The PDK used here is ASAP7 with modified .lib files: the timing, capacitance and power values were changed, while the .lef, .gds and wire RC files are unchanged. All results below are for the modified .lib, and differ from what the original PDK gives.

==> src/rtl/updown_digit_counter_if.sv <==
// Control and display bundle for updown_digit_counter.
// master drives count controls and observes display; slave is the counter.
interface updown_digit_counter_if #(
  parameter int unsigned DIGITS = 2
);
  logic                  en;
  logic                  dir;
  logic                  sat;
  logic                  load;
  logic [4*DIGITS-1:0]   load_val;
  logic [4*DIGITS-1:0]   value;
  logic                  wrap_pulse;
  logic [6:0]            seg;
  logic [DIGITS-1:0]     digit_sel;

  modport master (
    output en, dir, sat, load, load_val,
    input  value, wrap_pulse, seg, digit_sel
  );

  modport slave (
    input  en, dir, sat, load, load_val,
    output value, wrap_pulse, seg, digit_sel
  );
endinterface

==> src/rtl/updown_digit_counter.sv <==
// Multi-digit modulo-MODULUS up/down counter with step prescaler,
// wrap/saturate limits, parallel load and a multiplexed 7-segment scanner.
module updown_digit_counter #(
  parameter int unsigned DIGITS   = 2,
  parameter int unsigned MODULUS  = 10,
  parameter int unsigned TICK_DIV = 1000,
  parameter int unsigned SCAN_DIV = 4
) (
  input  logic                   clk,
  input  logic                   rst,
  updown_digit_counter_if.slave  bus
);

  localparam int unsigned VW = 4 * DIGITS;
  localparam int unsigned PW = (TICK_DIV > 1) ? $clog2(TICK_DIV) : 1;
  localparam int unsigned SW = (SCAN_DIV > 1) ? $clog2(SCAN_DIV) : 1;
  localparam int unsigned IW = (DIGITS > 1) ? $clog2(DIGITS) : 1;
  localparam logic [3:0]  DMAX = 4'(MODULUS - 1);

  logic [VW-1:0]     r_value;
  logic              r_wrap;
  logic [PW-1:0]     r_presc;
  logic [SW-1:0]     r_scan_cnt;
  logic [IW-1:0]     r_scan_idx;
  logic [DIGITS-1:0] r_digit_sel;
  logic [6:0]        r_seg;

  logic              w_step;
  logic              w_at_max;
  logic              w_at_min;
  logic              w_limit;
  logic [VW-1:0]     w_ripple;
  logic [VW-1:0]     w_load_clamped;
  logic              w_scan_roll;
  logic [IW-1:0]     w_idx_next;
  logic [3:0]        w_scan_digit;
  logic [DIGITS-1:0] w_sel_next;

  // Hex digit to active-high segments (bit0=a .. bit6=g).
  function automatic logic [6:0] seg_of(input logic [3:0] d);
    case (d)
      4'h0: return 7'h3F;
      4'h1: return 7'h06;
      4'h2: return 7'h5B;
      4'h3: return 7'h4F;
      4'h4: return 7'h66;
      4'h5: return 7'h6D;
      4'h6: return 7'h7D;
      4'h7: return 7'h07;
      4'h8: return 7'h7F;
      4'h9: return 7'h6F;
      4'hA: return 7'h77;
      4'hB: return 7'h7C;
      4'hC: return 7'h39;
      4'hD: return 7'h5E;
      4'hE: return 7'h79;
      default: return 7'h71;
    endcase
  endfunction

  assign w_step  = bus.en && (r_presc == PW'(TICK_DIV - 1));
  assign w_limit = bus.dir ? w_at_max : w_at_min;

  // Carry/borrow ripple across digits plus all-max / all-zero detection.
  always_comb begin : ripple_p
    logic carry;
    carry    = 1'b1;
    w_ripple = r_value;
    w_at_max = 1'b1;
    w_at_min = 1'b1;
    for (int i = 0; i < int'(DIGITS); i++) begin
      if (r_value[4*i +: 4] != DMAX) w_at_max = 1'b0;
      if (r_value[4*i +: 4] != 4'd0) w_at_min = 1'b0;
      if (carry) begin
        if (bus.dir) begin
          if (r_value[4*i +: 4] == DMAX) begin
            w_ripple[4*i +: 4] = 4'd0;
          end else begin
            w_ripple[4*i +: 4] = r_value[4*i +: 4] + 4'd1;
            carry = 1'b0;
          end
        end else begin
          if (r_value[4*i +: 4] == 4'd0) begin
            w_ripple[4*i +: 4] = DMAX;
          end else begin
            w_ripple[4*i +: 4] = r_value[4*i +: 4] - 4'd1;
            carry = 1'b0;
          end
        end
      end
    end
  end

  // Clamp each loaded digit field into 0..MODULUS-1.
  always_comb begin
    w_load_clamped = '0;
    for (int i = 0; i < int'(DIGITS); i++) begin
      if ({1'b0, bus.load_val[4*i +: 4]} >= 5'(MODULUS)) begin
        w_load_clamped[4*i +: 4] = DMAX;
      end else begin
        w_load_clamped[4*i +: 4] = bus.load_val[4*i +: 4];
      end
    end
  end

  // Step prescaler: counts enabled cycles, restarts on load.
  always_ff @(posedge clk or posedge rst) begin
    if (rst) begin
      r_presc <= '0;
    end else if (bus.load) begin
      r_presc <= '0;
    end else if (bus.en) begin
      r_presc <= w_step ? '0 : r_presc + PW'(1);
    end
  end

  // Count value and wrap pulse; saturation holds value at the limit.
  always_ff @(posedge clk or posedge rst) begin
    if (rst) begin
      r_value <= '0;
      r_wrap  <= 1'b0;
    end else if (bus.load) begin
      r_value <= w_load_clamped;
      r_wrap  <= 1'b0;
    end else if (w_step) begin
      r_wrap <= w_limit && !bus.sat;
      if (!(w_limit && bus.sat)) r_value <= w_ripple;
    end else begin
      r_wrap <= 1'b0;
    end
  end

  assign w_scan_roll = (r_scan_cnt == SW'(SCAN_DIV - 1));

  // Next scan index and the digit/select it implies.
  always_comb begin
    w_idx_next = r_scan_idx;
    if (w_scan_roll) begin
      w_idx_next = (r_scan_idx == IW'(DIGITS - 1)) ? '0 : r_scan_idx + IW'(1);
    end
    w_scan_digit = 4'd0;
    w_sel_next   = '0;
    for (int i = 0; i < int'(DIGITS); i++) begin
      if (w_idx_next == IW'(i)) begin
        w_scan_digit  = r_value[4*i +: 4];
        w_sel_next[i] = 1'b1;
      end
    end
  end

  // Free-running scanner; select and segments always updated together.
  always_ff @(posedge clk or posedge rst) begin
    if (rst) begin
      r_scan_cnt  <= '0;
      r_scan_idx  <= '0;
      r_digit_sel <= DIGITS'(1);
      r_seg       <= 7'h3F;
    end else begin
      r_scan_cnt  <= w_scan_roll ? '0 : r_scan_cnt + SW'(1);
      r_scan_idx  <= w_idx_next;
      r_digit_sel <= w_sel_next;
      r_seg       <= seg_of(w_scan_digit);
    end
  end

  assign bus.value      = r_value;
  assign bus.wrap_pulse = r_wrap;
  assign bus.seg        = r_seg;
  assign bus.digit_sel  = r_digit_sel;

endmodule

==> src/flat_wrapper.sv <==
// flat-port wrapper written by rule: the top's interface ports become plain ports
module updown_digit_counter_flat 
#(
  parameter int unsigned DIGITS   = 2,
  parameter int unsigned MODULUS  = 10,
  parameter int unsigned TICK_DIV = 1000,
  parameter int unsigned SCAN_DIV = 4
)
  (clk, rst, bus_en, bus_dir, bus_sat, bus_load, bus_load_val, bus_value, bus_wrap_pulse, bus_seg, bus_digit_sel);
  updown_digit_counter_if #(.DIGITS(DIGITS)) bus_i ();
  input  logic clk;
  input  logic rst;
  input wire logic [$bits(bus_i.en)-1:0] bus_en;
  input wire logic [$bits(bus_i.dir)-1:0] bus_dir;
  input wire logic [$bits(bus_i.sat)-1:0] bus_sat;
  input wire logic [$bits(bus_i.load)-1:0] bus_load;
  input wire logic [$bits(bus_i.load_val)-1:0] bus_load_val;
  output wire logic [$bits(bus_i.value)-1:0] bus_value;
  output wire logic [$bits(bus_i.wrap_pulse)-1:0] bus_wrap_pulse;
  output wire logic [$bits(bus_i.seg)-1:0] bus_seg;
  output wire logic [$bits(bus_i.digit_sel)-1:0] bus_digit_sel;
  assign bus_i.en = bus_en;
  assign bus_i.dir = bus_dir;
  assign bus_i.sat = bus_sat;
  assign bus_i.load = bus_load;
  assign bus_i.load_val = bus_load_val;
  assign bus_value = bus_i.value;
  assign bus_wrap_pulse = bus_i.wrap_pulse;
  assign bus_seg = bus_i.seg;
  assign bus_digit_sel = bus_i.digit_sel;
  updown_digit_counter #(.DIGITS(DIGITS), .MODULUS(MODULUS), .TICK_DIV(TICK_DIV), .SCAN_DIV(SCAN_DIV)) u_core (.clk(clk), .rst(rst), .bus(bus_i));
endmodule
==> config.mk <==
export PLATFORM = asap7
export DESIGN_NAME = updown_digit_counter_flat
export DESIGN_NICKNAME = d
export VERILOG_FILES = /design/src/rtl/updown_digit_counter_if.sv /design/src/rtl/updown_digit_counter.sv /design/src/flat_wrapper.sv
export SDC_FILE = /design/constraint.sdc
export NUM_CORES = 1
export LEC_CHECK = 0
export BC_NLDM_LIB_FILES = /design/modified/asap7sc7p5t_AO_RVT_FF_nldm_211120.lib /design/modified/asap7sc7p5t_INVBUF_RVT_FF_nldm_220122.lib /design/modified/asap7sc7p5t_OA_RVT_FF_nldm_211120.lib /design/modified/asap7sc7p5t_SIMPLE_RVT_FF_nldm_211120.lib /design/modified/asap7sc7p5t_SEQ_RVT_FF_nldm_220123.lib
export BUFFER_PORTS_ARGS = -buffer_cell BUFx4_ASAP7_75t_R
export CORE_MARGIN = 1
export CORE_UTILIZATION = 37
export CORNER = BC
export DETAILED_ROUTE_END_ITERATION = 6
export HOLD_SLACK_MARGIN = 3.0
export PLACE_DENSITY_LB_ADDON = 0.08
export SLEW_MARGIN = 25
export SYNTH_ARGS = -nofsm -noshare
export SYNTH_HDL_FRONTEND = slang
export SYNTH_SLANG_ARGS = --single-unit
==> constraint.sdc <==
# times in ps, capacitances in fF
create_clock -name clk -period 246 [get_ports clk]
set_input_delay 61.5 -clock clk [delete_from_list [all_inputs] [get_ports clk]]
set_output_delay 61.5 -clock clk [all_outputs]
set_load 3 [all_outputs]
==> asap7_excerpts/config.mk <==
# From asap7/config.mk (excerpt)
# A value set with ?= is a default, which the design's own settings replace.
export DONT_USE_CELLS          = *x1p*_ASAP7* *xp*_ASAP7*
export DONT_USE_CELLS          += SDF* ICG*
export MIN_ROUTING_LAYER       ?= M2
export MIN_CLK_ROUTING_LAYER   ?= M4
export MAX_ROUTING_LAYER       ?= M7
==> asap7_excerpts/tech.lef <==
# From asap7/lef/asap7_tech_1x_201209.lef (excerpt)
LAYER M1
  TYPE ROUTING ;
  DIRECTION VERTICAL ;
  PITCH 0.036 ;
  WIDTH 0.018 ;
END M1
LAYER M2
  TYPE ROUTING ;
  DIRECTION HORIZONTAL ;
  WIDTH 0.018 ;
  PITCH 0.045 0.036 ;
END M2
LAYER M3
  TYPE ROUTING ;
  DIRECTION VERTICAL ;
  PITCH 0.036 ;
  WIDTH 0.018 ;
END M3
LAYER M4
  TYPE ROUTING ;
  DIRECTION HORIZONTAL ;
  PITCH 0.048 ;
  WIDTH 0.024 ;
END M4
LAYER M5
  TYPE ROUTING ;
  DIRECTION VERTICAL ;
  PITCH 0.048 ;
  WIDTH 0.024 ;
END M5
LAYER M6
  TYPE ROUTING ;
  DIRECTION HORIZONTAL ;
  PITCH 0.064 ;
  WIDTH 0.032 ;
END M6
LAYER M7
  TYPE ROUTING ;
  DIRECTION VERTICAL ;
  PITCH 0.064 ;
  WIDTH 0.032 ;
  TYPE ROUTING ;
  DIRECTION VERTICAL ;
END M7
# From asap7/lef/asap7sc7p5t_28_R_1x_220121a.lef (excerpt)
SITE asap7sc7p5t
  CLASS CORE ;
  SIZE 0.054 BY 0.270 ;
END asap7sc7p5t
==> asap7_excerpts/setRC.tcl <==
# From asap7/setRC.tcl (excerpt)
# kohm/um and fF/um, for estimates until the routed wires are extracted.
set_layer_rc -layer M2 -resistance 4.62311E-02 -capacitance 1.84542E-01
set_layer_rc -layer M3 -resistance 3.63251E-02 -capacitance 1.53955E-01
set_layer_rc -layer M4 -resistance 2.03083E-02 -capacitance 1.89434E-01
set_layer_rc -layer M5 -resistance 1.93005E-02 -capacitance 1.71593E-01
set_layer_rc -layer M6 -resistance 1.18619E-02 -capacitance 1.76146E-01
set_layer_rc -layer M7 -resistance 1.25311E-02 -capacitance 1.47030E-01
set_wire_rc -signal -resistance 3.23151E-02 -capacitance 1.73323E-01
set_wire_rc -clock -resistance 5.13971E-02 -capacitance 1.44549E-01
==> asap7_excerpts/modified/cells.lib <==
/* Modified .lib (not the original ASAP7 values) */
/* An excerpt, not the whole library; the values are the modified ones that the flow read. Cells:
   for some kinds of gate, the type with the most instances after synthesis (run 1). It also covers
   part of the worst setup path after synthesis (run 1). Delay tables are given for some arcs of
   that path, cut to the rows and columns near its slews and loads. The other tables are samples,
   cut to their first index points. Units and nominal conditions, the same in each file, are given
   once. Everything else is left out. */
/* /design/modified/asap7sc7p5t_AO_RVT_FF_nldm_211120.lib (modified) */
library (asap7sc7p5t_AO_RVT_FF_nldm_211120) {
  delay_model : table_lookup;
  capacitive_load_unit (1,ff);
  leakage_power_unit : "1pW";
  time_unit : "1ps";
  voltage_unit : "1V";
  input_threshold_pct_fall : 50;
  input_threshold_pct_rise : 50;
  nom_voltage : 0.77;
  output_threshold_pct_fall : 50;
  output_threshold_pct_rise : 50;
  slew_lower_threshold_pct_fall : 10;
  slew_lower_threshold_pct_rise : 10;
  slew_upper_threshold_pct_fall : 90;
  slew_upper_threshold_pct_rise : 90;
  lu_table_template (delay_template_7x7_x1) {
    variable_1 : input_net_transition;
    variable_2 : total_output_net_capacitance;
  }
  cell (AO21x1_ASAP7_75t_R) {
    area : 0.08748;
    leakage_power () {
      value : 199.297;
    }
    pin (Y) {
      direction : output;
      function : "(A1 * A2) + (B)";
      max_capacitance : 46.08;
      timing () {
        related_pin : "A1";
        timing_sense : positive_unate;
        timing_type : combinational;
        cell_rise (delay_template_7x7_x1) {
          index_1 ("5, 10");
          index_2 ("0.72, 1.44");
          values ( \
            "8.85996, 10.4944", \
            "9.49082, 11.128" \
          );
        }
      }
    }
    pin (A1) {
      direction : input;
      capacitance : 0.75641;
    }
    pin (A2) {
      direction : input;
      capacitance : 0.773691;
    }
    pin (B) {
      direction : input;
      capacitance : 0.774045;
    }
  }
}
/* /design/modified/asap7sc7p5t_INVBUF_RVT_FF_nldm_220122.lib (modified) */
library (asap7sc7p5t_INVBUF_RVT_FF_nldm_211120) {
  lu_table_template (delay_template_7x7_x1) {
    variable_1 : input_net_transition;
    variable_2 : total_output_net_capacitance;
  }
  cell (BUFx2_ASAP7_75t_R) {
    area : 0.0729;
    leakage_power () {
      value : 164.39;
    }
    pin (Y) {
      direction : output;
      function : "A";
      max_capacitance : 92.16;
      timing () {
        related_pin : "A";
        timing_sense : positive_unate;
        timing_type : combinational;
        cell_rise (delay_template_7x7_x1) {
          index_1 ("5, 10");
          index_2 ("5.76, 11.52, 23.04");
          values ( \
            "21.3641, 29.9777, 46.9106", \
            "23.0719, 31.684, 48.6122" \
          );
        }
      }
    }
    pin (A) {
      direction : input;
      capacitance : 0.871333;
    }
  }
  cell (INVx1_ASAP7_75t_R) {
    area : 0.04374;
    leakage_power () {
      value : 74.3649;
    }
    pin (Y) {
      direction : output;
      function : "!A";
      max_capacitance : 46.08;
      timing () {
        related_pin : "A";
        timing_sense : negative_unate;
        timing_type : combinational;
        cell_rise (delay_template_7x7_x1) {
          index_1 ("5, 10");
          index_2 ("0.72, 1.44");
          values ( \
            "5.66287, 7.81609", \
            "7.27438, 9.64965" \
          );
        }
      }
    }
    pin (A) {
      direction : input;
      capacitance : 0.875156;
    }
  }
}
/* /design/modified/asap7sc7p5t_OA_RVT_FF_nldm_211120.lib (modified) */
library (asap7sc7p5t_OA_RVT_FF_nldm_211120) {
  lu_table_template (delay_template_7x7_x1) {
    variable_1 : input_net_transition;
    variable_2 : total_output_net_capacitance;
  }
  power_lut_template (power_template_7x7_x1) {
    variable_1 : input_transition_time;
    variable_2 : total_output_net_capacitance;
  }
  cell (OA21x2_ASAP7_75t_R) {
    area : 0.10206;
    leakage_power () {
      value : 156.279;
    }
    pin (Y) {
      direction : output;
      function : "(A1 * B) + (A2 * B)";
      max_capacitance : 92.16;
      timing () {
        related_pin : "A1";
        timing_sense : positive_unate;
        timing_type : combinational;
        cell_rise (delay_template_7x7_x1) {
          index_1 ("5, 10");
          index_2 ("1.44, 2.88");
          values ( \
            "14.2021, 16.5", \
            "15.5291, 17.8276" \
          );
        }
      }
      internal_power () {
        related_pin : "B";
        when : "(!A1 * A2)";
        rise_power (power_template_7x7_x1) {
          index_1 ("5, 10");
          index_2 ("1.44, 2.88, 5.76");
          values ( \
            "0.205623, 0.215139, 0.225743", \
            "0.200036, 0.20892, 0.220087" \
          );
        }
      }
    }
    pin (A1) {
      direction : input;
      capacitance : 0.828598;
    }
    pin (A2) {
      direction : input;
      capacitance : 0.868977;
    }
    pin (B) {
      direction : input;
      capacitance : 0.85267;
    }
  }
}
/* /design/modified/asap7sc7p5t_SIMPLE_RVT_FF_nldm_211120.lib (modified) */
library (asap7sc7p5t_SIMPLE_RVT_FF_nldm_250407) {
  lu_table_template (delay_template_7x7) {
    variable_1 : input_net_transition;
    variable_2 : total_output_net_capacitance;
  }
  power_lut_template (power_template_7x7) {
    variable_1 : input_transition_time;
    variable_2 : total_output_net_capacitance;
  }
  cell (AND2x2_ASAP7_75t_R) {
    area : 0.08748;
    pin (Y) {
      direction : output;
      function : "(A * B)";
      max_capacitance : 92.16;
      timing () {
        related_pin : "B";
        timing_sense : positive_unate;
        timing_type : combinational;
        cell_rise (delay_template_7x7) {
          index_1 ("5, 10");
          index_2 ("1.44, 2.88, 5.76");
          values ( \
            "13.3884, 15.6989, 19.6715", \
            "14.7268, 17.0273, 21.0122" \
          );
        }
      }
    }
    pin (A) {
      direction : input;
      capacitance : 0.735185;
    }
    pin (B) {
      direction : input;
      capacitance : 0.750114;
    }
  }
  cell (AND3x1_ASAP7_75t_R) {
    area : 0.08748;
    cell_leakage_power : 109.62;
    leakage_power () {
      value : 109.62;
    }
    pin (Y) {
      direction : output;
      function : "(A * B * C)";
      max_capacitance : 46.08;
      internal_power () {
        related_pin : "C";
        rise_power (power_template_7x7) {
          index_1 ("5, 10");
          index_2 ("0.72, 1.44, 2.88");
          values ( \
            "0.37661, 0.386837, 0.399179", \
            "0.365505, 0.375622, 0.388002" \
          );
        }
      }
    }
    pin (A) {
      direction : input;
      capacitance : 0.849319;
    }
    pin (B) {
      direction : input;
      capacitance : 0.796181;
    }
    pin (C) {
      direction : input;
      capacitance : 0.839042;
    }
  }
  cell (MAJx2_ASAP7_75t_R) {
    area : 0.13122;
    cell_leakage_power : 232.994;
    leakage_power () {
      value : 232.994;
    }
    pin (Y) {
      direction : output;
      function : "(A * B) + (A * C) + (B * C)";
      max_capacitance : 92.16;
      timing () {
        related_pin : "A";
        timing_sense : positive_unate;
        timing_type : combinational;
        cell_rise (delay_template_7x7) {
          index_1 ("5, 10");
          index_2 ("1.44, 2.88");
          values ( \
            "12.2244, 14.1157", \
            "13.2869, 15.1752" \
          );
        }
      }
    }
    pin (A) {
      direction : input;
      capacitance : 0.924125;
    }
    pin (B) {
      direction : input;
      capacitance : 1.75098;
    }
    pin (C) {
      direction : input;
      capacitance : 1.50788;
    }
  }
  cell (NAND2x1_ASAP7_75t_R) {
    area : 0.08748;
    cell_leakage_power : 119.027;
    leakage_power () {
      value : 119.027;
    }
    pin (Y) {
      direction : output;
      function : "(!A) + (!B)";
      max_capacitance : 46.08;
      timing () {
        related_pin : "A";
        timing_sense : negative_unate;
        timing_type : combinational;
        cell_rise (delay_template_7x7) {
          index_1 ("5, 10");
          index_2 ("0.72, 1.44");
          values ( \
            "5.19581, 6.53732", \
            "6.29397, 7.64349" \
          );
        }
      }
    }
    pin (A) {
      direction : input;
      capacitance : 1.14372;
    }
    pin (B) {
      direction : input;
      capacitance : 1.14538;
    }
  }
  cell (NOR2x1_ASAP7_75t_R) {
    area : 0.08748;
    cell_leakage_power : 100.462;
    leakage_power () {
      value : 100.462;
    }
    pin (Y) {
      direction : output;
      function : "(!A * !B)";
      max_capacitance : 46.08;
      timing () {
        related_pin : "A";
        timing_sense : negative_unate;
        timing_type : combinational;
        cell_fall (delay_template_7x7) {
          index_1 ("20, 40");
          index_2 ("0.72, 1.44, 2.88");
          values ( \
            "7.10721, 8.61485, 11.1434", \
            "9.14866, 11.1327, 14.4188" \
          );
        }
      }
    }
    pin (A) {
      direction : input;
      capacitance : 1.12212;
    }
    pin (B) {
      direction : input;
      capacitance : 1.13732;
    }
  }
  cell (OR3x1_ASAP7_75t_R) {
    area : 0.08748;
    cell_leakage_power : 98.289;
    leakage_power () {
      value : 98.289;
    }
    pin (Y) {
      direction : output;
      function : "(A) + (B) + (C)";
      max_capacitance : 46.08;
    }
    pin (A) {
      direction : input;
      capacitance : 0.725601;
    }
    pin (B) {
      direction : input;
      capacitance : 0.680638;
    }
    pin (C) {
      direction : input;
      capacitance : 0.717357;
    }
  }
  cell (OR5x1_ASAP7_75t_R) {
    area : 0.11664;
    pin (Y) {
      direction : output;
      function : "(A) + (B) + (C) + (D) + (E)";
      max_capacitance : 46.08;
      timing () {
        related_pin : "E";
        timing_sense : positive_unate;
        timing_type : combinational;
        cell_fall (delay_template_7x7) {
          index_1 ("5, 10, 20, 40");
          index_2 ("2.88, 5.76, 11.52");
          values ( \
            "25.8928, 31.4183, 40.9941", \
            "26.4378, 31.9593, 41.5354", \
            "27.3801, 32.8933, 42.4698", \
            "28.9387, 34.4724, 44.0541" \
          );
        }
      }
    }
    pin (A) {
      direction : input;
      capacitance : 0.629747;
    }
    pin (B) {
      direction : input;
      capacitance : 0.579951;
    }
    pin (C) {
      direction : input;
      capacitance : 0.577726;
    }
    pin (D) {
      direction : input;
      capacitance : 0.578177;
    }
    pin (E) {
      direction : input;
      capacitance : 0.62343;
    }
  }
  cell (TIEHIx1_ASAP7_75t_R) {
    area : 0.04374;
    cell_leakage_power : 1.6951;
    leakage_power () {
      value : 1.6951;
    }
    pin (H) {
      direction : output;
      function : "1";
    }
  }
  cell (XNOR2x2_ASAP7_75t_R) {
    area : 0.16038;
    cell_leakage_power : 216.111;
    leakage_power () {
      value : 216.111;
    }
    pin (Y) {
      direction : output;
      function : "(A * B) + (!A * !B)";
      max_capacitance : 92.16;
    }
    pin (A) {
      direction : input;
      capacitance : 1.23375;
    }
    pin (B) {
      direction : input;
      capacitance : 1.15635;
    }
  }
  cell (XOR2x2_ASAP7_75t_R) {
    area : 0.16038;
    pin (Y) {
      direction : output;
      function : "(A * !B) + (!A * B)";
      max_capacitance : 92.16;
      timing () {
        related_pin : "B";
        timing_sense : non_unate;
        timing_type : combinational;
        cell_rise (delay_template_7x7) {
          index_1 ("10, 20");
          index_2 ("1.44, 2.88");
          values ( \
            "24.1225, 26.6169", \
            "26.9347, 29.4269" \
          );
        }
      }
    }
    pin (A) {
      direction : input;
      capacitance : 1.13524;
    }
    pin (B) {
      direction : input;
      capacitance : 1.23318;
    }
  }
}
/* /design/modified/asap7sc7p5t_SEQ_RVT_FF_nldm_220123.lib (modified) */
library (asap7sc7p5t_SEQ_RVT_FF_nldm_220123) {
  lu_table_template (delay_template_7x7) {
    variable_1 : input_net_transition;
    variable_2 : total_output_net_capacitance;
  }
  power_lut_template (passive_power_template_7x1) {
    variable_1 : input_transition_time;
  }
  cell (DFFASRHQNx1_ASAP7_75t_R) {
    area : 0.37908;
    leakage_power () {
      value : 278.38;
    }
    pin (QN) {
      direction : output;
      function : "IQN";
      max_capacitance : 46.08;
      timing () {
        related_pin : "CLK";
        timing_sense : non_unate;
        timing_type : rising_edge;
        cell_rise (delay_template_7x7) {
          index_1 ("5, 10");
          index_2 ("0.72, 1.44, 2.88");
          values ( \
            "38.0522, 41.6901, 47.6946", \
            "39.6128, 43.261, 49.2684" \
          );
        }
      }
    }
    pin (CLK) {
      direction : input;
      capacitance : 0.513215;
      internal_power () {
        when : "(!D * !RESETN * !SETN * !QN)";
        rise_power (passive_power_template_7x1) {
          index_1 ("5, 10");
          values ( \
            "0.371295, 0.365923" \
          );
        }
      }
    }
    pin (D) {
      direction : input;
      capacitance : 0.635898;
    }
    pin (RESETN) {
      direction : input;
      capacitance : 0.818967;
    }
    pin (SETN) {
      direction : input;
      capacitance : 1.18775;
    }
    ff (IQN,IQNN) {
      clear : "!SETN";
      clocked_on : "CLK";
      next_state : "!D";
      preset : "!RESETN";
    }
  }
}
(results with the modified .lib)
Cells and area after synthesis (run 1), for the excerpt's cell types
- cells by type (cell ; number ; area of all instances (um^2)):
    DFFASRHQNx1 ; 30 ; 11.372
    INVx1 ; 23 ; 1.006
    AND3x1 ; 17 ; 1.487
    NAND2x1 ; 15 ; 1.312
    OR3x1 ; 15 ; 1.312
    OA21x2 ; 13 ; 1.327
    AO21x1 ; 9 ; 0.787
    NOR2x1 ; 9 ; 0.787
    AND2x2 ; 8 ; 0.700
    BUFx2 ; 8 ; 0.583
    XNOR2x2 ; 4 ; 0.642
    XOR2x2 ; 4 ; 0.642
    OR5x1 ; 3 ; 0.350
    MAJx2 ; 1 ; 0.131
    TIEHIx1 ; 1 ; 0.044
    other types (20) ; 80 ; 9.871
    all cells ; 240 ; 32.353

Cell delays on the worst setup path before layout (run 1)
OpenSTA, ideal clock, no wires.
- path kind: input-to-reg
- input arrival: 61.5 ps
- arc by arc (cell ; timing arc ; edges ; input slew (ps) ; fanout ; load capacitance (fF) ; cell delay (ps)):
    BUFx2 ; A->Y ; rise->rise ; 0.0 ; 10 ; 9.27 ; 24.9
    NOR2x1 ; A->Y ; rise->fall ; 33.6 ; 2 ; 1.32 ; 10.0
    OR5x1 ; E->Y ; fall->fall ; 11.0 ; 4 ; 4.21 ; 29.1
    OR3x1 ; C->Y ; fall->fall ; 19.1 ; 3 ; 2.72 ; 18.6
    XOR2x2 ; B->Y ; fall->rise ; 12.2 ; 1 ; 0.75 ; 23.5
    AND2x2 ; B->Y ; rise->rise ; 6.8 ; 1 ; 0.64 ; 12.6
- arrival: 180.2 ps
- required time: 231.0 ps
- path slack: 50.8 ps

(results with the modified .lib)
==> qor.yml, run 1 <==
status: "finished, final reports clean"
syn_area_um2: 32.4
synth-seq-cells: 30
grt.total_usage_pct: 6.52
start_util_pct: 37.9
gp_congestion: 0.526
cts-root-buf: "BUFx2"
worst_pin_slew_ps: 103
critical_path_required_ps: 185
crit_path_max_fanout: 6
netlist.area_leader.share_pct: 35.2
min_path_type: "input port to flop"
final_nets: 318
cts_resized: 0
dp_hpwl_um: 488
grt_use_m4_pct: 2.02
ios: 32
fp.dieW_um: 11.4
clock_latency_ps: 45
p_leak_uw: 0.0341
max_cap_violations: 0
fmax_mhz: 4340
fin_skew_ps: 3.44
final_layout_size_suffix_gt1_share_pct: 35.1
first_pass_iters: 4
slew_headroom_pct: 67.9
numCtsBuffers: 5
vias_per_cell: 6.69
vias: 2497
drtIter0Drc: 40
areaGrowthSynthToFinish_pct: 20.8
finalCritPeriodShare_pct: 93.6
cts_sinks: 30
dpl-instance-area_um2: 38.3
cts_htree_levels: 2
n_fill_cell: 468
holdWs_ps: 33.2
ys_seq_area_share_pct: 35.2
grt_first_pass_wirelength_um: 1060
irDropWorstVdd_mv: 3.67
use_m2_pct: 16.5
core_um2: 85.3
cp_data_arrival_time_ps: 169
rsz0062_at_grt: "false"
clk_pin_slew_worst_paths_ps: 25
grt_max_degree: 20
postLayoutCellArea_um2: 39.1
hold_violations: 0
route.detailed.drc: 0
ctsHoldBuffers: 0
ant_nets: 0
grt_pass1_vias: 2173
setup_viol: 0
dpl_worst_slack_ps: 22.3
die_y_um: 11.4
use_m3_pct: 11.7
yosys_warnings: 1
power_density_mw_per_mm2: 16100
cts_max_path_buffers: 2
die-area_um2: 129
busiest_layer: "M2"
ys_types: 35
yosysTopAreaCell: "DFFASRHQNx1"
maxSlewViolCount: 0
fin_setup_tns_ps: 0
final_common_cell: "BUFx4"
grt_remaining_overflow: 0
cts_tree: "done"
final_cell_mix: "31 x BUFx4, 30 x DFFASRHQNx1, 30 x TIEHIx1, 23 x INVx1, 17 x AND3x1"
wirelength_um: 660
synth_area_leaders: "DFFASRHQNx1 35%, AND3x1 4.6%, OA21x2 4.1%"
fin_crit_ps: 230
cp-start-kind: "flop"
port_buffers: 31
syn_inst: 240
fp-row-count: 34
antenna_cells: 0
criticalPathCategory: "flop to output port"
avgSynthCellArea_um2: 0.135
endpoint_kind: "output port"
fin_ws_ps: 15.7
routedWlPerCell_um: 1.77
==> logic make-up after synthesis <==
kind of cell / synth area share [%]
xor+xnor: 3.97
simple gates: 29.3
flops: 35.2
other cells: 0.135
fa+ha+maj: 0.406
buf+inv: 7.89
compound gates: 23.1
==> per-stage QoR <==
stage / power, uW / instances / util (%)
floorplan: 459 / 269 / -
global placement: 518 / 363 / 44.9
detailed placement: 517 / 363 / 44.9
CTS: 631 / 373 / 45.8
global route: 651 / 373 / 45.8
finish: 627 / 373 / 45.8
==> layout make-up <==
cell class              count  area (um2)  share of cell area, %
clock buffers               8       0.642                   1.64
flip-flops and latches     30        11.4                   29.1
multi-input cells         168        18.4                   47.0
repair buffers             42        4.13                   10.6
well taps                  68        1.98                   5.07
tie cells                  30        1.31                   3.36
inverters                  27        1.27                   3.25
==> synthesized netlist by cell type <==
master       count
AND2x2           8
AND3x1          17
AND4x1           8
AND5x1           2
AND5x2           1
AO21x1           9
AO31x2           3
AO32x1           2
AO33x2           1
AOI211x1         2
AOI21x1          7
AOI22x1          4
BUFx2            8
BUFx3            3
BUFx6f           3
DFFASRHQNx1     30
INVx1           23
INVx2            2
INVx3            2
MAJx2            1
NAND2x1         15
NAND3x2          1
NOR2x1           9
NOR3x1           1
OA211x2          9
OA21x2          13
OA31x2           2
OAI21x1          9
OR2x2            6
OR3x1           15
OR4x1           12
OR5x1            3
TIEHIx1          1
XNOR2x2          4
XOR2x2           4
==> sequential cells by signal, summed over array words and instances, names as in the netlist <==
signal	flops
u_core.r_scan_cnt	2
u_core.bus.digit_sel	2
u_core.bus.value	8
u_core.bus.seg	7
u_core.bus.wrap_pulse	1
u_core.r_presc	10
==> power by group <==
group	total [uW]	internal, uW	switching, uW
combinational	304	134	170
sequential	211	188	22.8
clock	113	42.2	70.7
==> metal layers <==
layer  wire [um]  vias to the layer above  share of wire, %
M7             0                        -                 0
M3           305                      123                46
M2           292                     1400                44
M1             -                      956                 -
M6             0                        0                 0
M4            45                       18               6.8
M5            17                        0               2.6
==> repair_timing <==
action                                  CTS  global route
setup buffers                             2             0
endpoints found under the setup margin    2             0
endpoints found under the hold margin     0             0
==> critical path: stages, from the launching register on <==
cell and delay [ps]:
DFFASRHQNx1 65, INVx2 27, BUFx4 30
==> worst paths after layout <==
check | start | to | slack (ps) | cells past startpoint
max | u_core.bus.value[7] | bus_value[7] | 16 | 2
min | bus_sat | u_core.bus.wrap_pulse | 33 | 3
max reg2reg | u_core.bus.value[4] | u_core.bus.value[5] | 42 | 5
min reg2reg | u_core.r_presc[5] | u_core.r_presc[5] | 48 | 2
max in group asynchronous | rst | u_core.r_presc[6] | 132 | 3
min in group asynchronous | rst | u_core.bus.seg[6] | 42 | 2
(Power assumes the default switching activity.)
==> run 2: changes to the inputs <==
- REMOVE_ABC_BUFFERS: not set -> 1
(results with the modified .lib)
==> run 2 against run 1 <==
Sequential share of layout area rose by 0.065 points. Global-route usage is essentially flat. Utilization shrank 0.10 points. Non-clock buffer count decreased by 1. Die area is the same. Largest cell class unchanged. Register-to-register slack got worse by 6 ps. First-iteration DRC count is 110% higher. Routed wire length shrank 1.7%. Highest routed layer unchanged. Worst setup slack worse by 5.9 ps. Hold slack lost 0.45 ps. Power is 0.48% lower. Critical path depth did not move. Critical path type unchanged.
==> qor.yml, run 2 (synthesized netlist as in run 1, its figures left out) <==
status: "finished, final reports clean"
cts_htree_levels: 2
placed_cells: 363
slew_headroom_pct: 67.8
r2r_slack_ps: 36
grt_pass1_vias: 2246
route.detailed.drc: 0
sw_frac_of_total_pct: 41.8
final_util_pct: 45.7
finalCritPeriodShare_pct: 96.0
final_cell_mix: "31 x BUFx4, 30 x DFFASRHQNx1, 30 x TIEHIx1, 23 x INVx1, 17 x AND3x1"
die-area_um2: 129
cts_max_path_buffers: 2
first_pass_iters: 4
worst_pin_slew_ps: 103
ctsHoldBuffers: 0
holdPathEnd: "u_core.bus.wrap_pulse"
fmax_mhz: 4230
grt_max_degree: 20
fin_setup_tns_ps: 0
clk_pin_slew_worst_paths_ps: 24
fp.dieW_um: 11.4
setup_viol: 0
ant_nets: 0
p_leak_uw: 0.0340
rsz0062_at_grt: "false"
routedWlPerCell_um: 1.74
irDropWorstVdd_mv: 3.20
largest_register: "u_core.r_presc"
internal_power_uw: 363
criticalPathCategory: "flop to output port"
dp_hpwl_um: 504
fp-row-count: 34
switching_power_uw: 261
areaGrowthSynthToFinish_pct: 20.5
seq_power_share_pct: 34.5
final_common_cell: "BUFx4"
ios: 32
start_util_pct: 37.9
fin_crit_ps: 236
critical_path_required_ps: 185
cp-start-kind: "flop"
p_clk_share_pct: 17.8
finalNonFillerCells: 372
cts_sinks: 30
min_path_cells: 3
endpoint_kind: "output port"
timing.rr.end: "u_core.bus.value[5]"
grt.total_usage_pct: 6.48
die_y_um: 11.4
reg2reg_depth: 5
hold_violations: 0
crit_path_max_fanout: 6
largest_register_ffs: 10
combPwrFrac_pct: 47.7
numCtsBuffers: 5
cp_data_arrival_time_ps: 175
vias: 2473
drtIter0Drc: 85
hp-start: "bus_sat"
final_nets: 317
wirelength_um: 649
maxSlewViolCount: 0
cts-root-buf: "BUFx2"
fin_skew_ps: 4.67
antenna_cells: 0
vias_per_cell: 6.65
min_path_type: "input port to flop"
cts_tree: "done"
power_density_mw_per_mm2: 16000
r2r_start: "u_core.bus.value[4]"
port_buffers: 31
grt_remaining_overflow: 0
final_layout_size_suffix_gt1_share_pct: 34.9
max_cap_violations: 0
clock_latency_ps: 46
core_um2: 85.3
grt_first_pass_wirelength_um: 1060
gp_congestion: 0.557
run 2: cell count changes in the layout (fill, tap and decap cells not counted), sizes merged:
cell / change
BUF: -1
run 2: what timing repair did:
item / CTS / global route
setup buffers: 1 / 0
resized for setup: 0 / 0
setup endpoints to repair: 1 / 0
run 2: worst max-delay path by stage:
stage,start,to,slack (ps),cells after the start
6_report,u_core.bus.value[2],bus_value[2],10,2
5_1_grt,u_core.bus.value[2],bus_value[2],5,2
4_1_cts,u_core.bus.value[2],bus_value[2],10,2
3_5_place_dp,bus_dir,u_core.bus.value[5],23,6
3_3_place_gp,bus_dir,u_core.bus.value[5],24,6
2_1_floorplan,u_core.bus.value[0],u_core.bus.value[5],16,5
run 2: cell type report:
class,instances,area [um2]
inverter,27,1.27
tap,68,1.98
multi-input combinational,168,18.4
timing repair buffer,41,4.04
clock buffer,8,0.642
fill,484,46.3
tie,30,1.31
sequential,30,11.4
run 2: stage by stage:
stage                     hold slack (ps)  power (uW)  cell area (um2)  setup WS (ps)
after global placement               46.9         518             38.3           23.7
after global routing                 31.5         645             39.0           4.89
after floorplan                      44.9         440             32.3           16.4
after CTS                            32.3         628             39.0           9.75
after detailed placement             47.1         517             38.3           22.7
final                                32.7         624             39.0           9.74
run 2: worst max-delay path, stage by stage (launching register included):
cell and delay (ps):
DFFASRHQNx1 66, INVx1 31, BUFx4 32
run 2: power by group through the flow:
stage | registers [uW] | clock network [uW] | logic [uW]
floorplan | 232 | 0 | 207
finish | 216 | 111 | 298
detailed placement | 224 | 0 | 293
global route | 217 | 117 | 311
CTS | 216 | 113 | 299
global placement | 224 | 0 | 293
run 2: layer usage:
layer  GRT usage [%]  vias to the layer above  part of all wire [%]  wire length [um]
M1                 -                      953                     -                 -
M2              14.8                     1392                    41               265
M3              12.8                      109                    49               315
M4              2.02                       19                   7.6                49
M5              1.97                        0                   3.1                20
M6                 0                        0                     0                 0
M7                 0                        -                     0                 0
==> run 3: changes to the inputs <==
- CTS_BUF_LIST: not set -> BUFx8_ASAP7_75t_R
(results with the modified .lib)
==> run 3 against run 2 <==
Clock power up 51%. Sequential cell count stayed put. Clock-buffer cell count decreased by 2.
==> qor.yml, run 3 (synthesized netlist as in run 1, its figures left out) <==
holdPathEnd: "u_core.bus.wrap_pulse"
largest_register_ffs: 10
fin_crit_ps: 230
criticalPathCategory: "flop to output port"
p_clk_share_pct: 24.6
grt_remaining_overflow: 0
cp-start-kind: "flop"
final_layout_size_suffix_gt1_share_pct: 34.2
r2r_start: "u_core.bus.value[4]"
fin_skew_ps: 1.87
gp_congestion: 0.557
status: "finished, final reports clean"
ios: 32
combPwrFrac_pct: 43.4
grt.total_usage_pct: 6.45
cts-root-buf: "BUFx8"
slew_headroom_pct: 67.7
hp-start: "bus_sat"
wirelength_um: 648
numCtsBuffers: 5
die_y_um: 11.4
cts_sinks: 30
core_um2: 85.3
final_nets: 317
rsz0062_at_grt: "false"
ant_nets: 0
r2r_slack_ps: 36
areaGrowthSynthToFinish_pct: 22.1
internal_power_uw: 418
final_cell_mix: "31 x BUFx4, 30 x DFFASRHQNx1, 30 x TIEHIx1, 25 x INVx1, 17 x AND3x1"
largest_register: "u_core.r_presc"
switching_power_uw: 265
hold_violations: 0
holdWs_ps: 39.0
seq_power_share_pct: 32.0
route.detailed.drc: 0
critical_path_required_ps: 185
start_util_pct: 37.9
die-area_um2: 129
cts_tree: "done"
wl_m2_um: 262
sw_frac_of_total_pct: 38.8
min_path_type: "input port to flop"
wl_m4_um: 47
reg2reg_depth: 5
fmax_mhz: 4350
vias_per_cell: 6.62
min_path_cells: 3
power_density_mw_per_mm2: 17300
clk_pin_slew_worst_paths_ps: 11
clock_latency_ps: 41
wl_m3_um: 318
fp-row-count: 34
irDropWorstVdd_mv: 3.70
grt_pass1_vias: 2243
max_cap_violations: 0
cts_max_path_buffers: 2
fp.dieW_um: 11.4
cp_data_arrival_time_ps: 168
antenna_cells: 0
setup_viol: 0
p_leak_uw: 0.0350
port_buffers: 31
maxSlewViolCount: 0
cts_htree_levels: 2
first_pass_iters: 4
routedWlPerCell_um: 1.74
n_fill_cell: 478
vias: 2461
finalCritPeriodShare_pct: 93.4
fin_setup_tns_ps: 0
worst_pin_slew_ps: 103
endpoint_kind: "output port"
crit_path_max_fanout: 6
grt_max_degree: 20
grt_first_pass_wirelength_um: 1060
final_common_cell: "BUFx4"
dp_hpwl_um: 504
drtIter0Drc: 103
timing.rr.end: "u_core.bus.value[5]"
run 3: cell count changes in the layout (fill, tap and decap cells not counted):
cell	previous run	this run
BUFx4f	1	0
INVx1	23	25
BUFx8	0	6
BUFx2	6	0
BUFx3	11	10
run 3: worst max-delay path, cell delays in order (launching register included):
cell	delay (ps)
DFFASRHQNx1	63
INVx1	31
BUFx4	32
run 3: what timing repair did:
item,4_1_cts,5_1_grt
setup endpoints to repair,0,1
resized for setup,0,0
setup buffers,0,1
hold buffers,0,0
run 3: worst max path at each step:
stage	start	to	slack (ps)
2_1_floorplan	u_core.bus.value[0]	u_core.bus.value[5]	16
3_3_place_gp	bus_dir	u_core.bus.value[5]	24
3_5_place_dp	bus_dir	u_core.bus.value[5]	23
4_1_cts	u_core.bus.value[5]	bus_value[5]	3
5_1_grt	u_core.bus.value[2]	bus_value[2]	13
6_report	u_core.bus.value[2]	bus_value[2]	16
run 3: through the flow:
step	std cells	total power, uW	setup WS, ps	utilization [%]	area, um2
after floorplan	255	440	16.4	-	32.3
after global placement	363	518	23.7	44.9	38.3
after detailed placement	363	517	22.7	44.9	38.3
after CTS	371	685	3.14	46.2	39.4
after global routing	372	705	12.8	46.3	39.5
final	372	683	16.2	46.3	39.5
run 3: cell type report:
type / instances / area [um2] / area share (%)
flip-flops and latches: 30 / 11.4 / 28.8
clock inverters: 2 / 0.0875 / 0.221
inverters: 27 / 1.27 / 3.21
tie cells: 30 / 1.31 / 3.32
repair buffers: 41 / 4.04 / 10.2
clock buffers: 6 / 1.05 / 2.66
well taps: 68 / 1.98 / 5.02
multi-input cells: 168 / 18.4 / 46.5
run 3: power groups by stage:
| stage | Clock [uW] | Sequential (uW) | Combinational [uW] |
|---|---|---|---|
| after floorplan | 0 | 232 | 207 |
| after global placement | 0 | 224 | 293 |
| after detailed placement | 0 | 224 | 293 |
| after CTS | 171 | 221 | 293 |
| after global routing | 175 | 220 | 310 |
| final | 168 | 218 | 296 |
run 3: metal layers:
layer | GRT usage [%] | vias up | share of wire [%]
M7 | 0 | - | 0
M6 | 0 | 0 | 0
M5 | 1.97 | 0 | 2.9
M4 | 2.02 | 20 | 7.3
M3 | 12.7 | 103 | 49
M2 | 14.8 | 1385 | 40
M1 | - | 953 | -
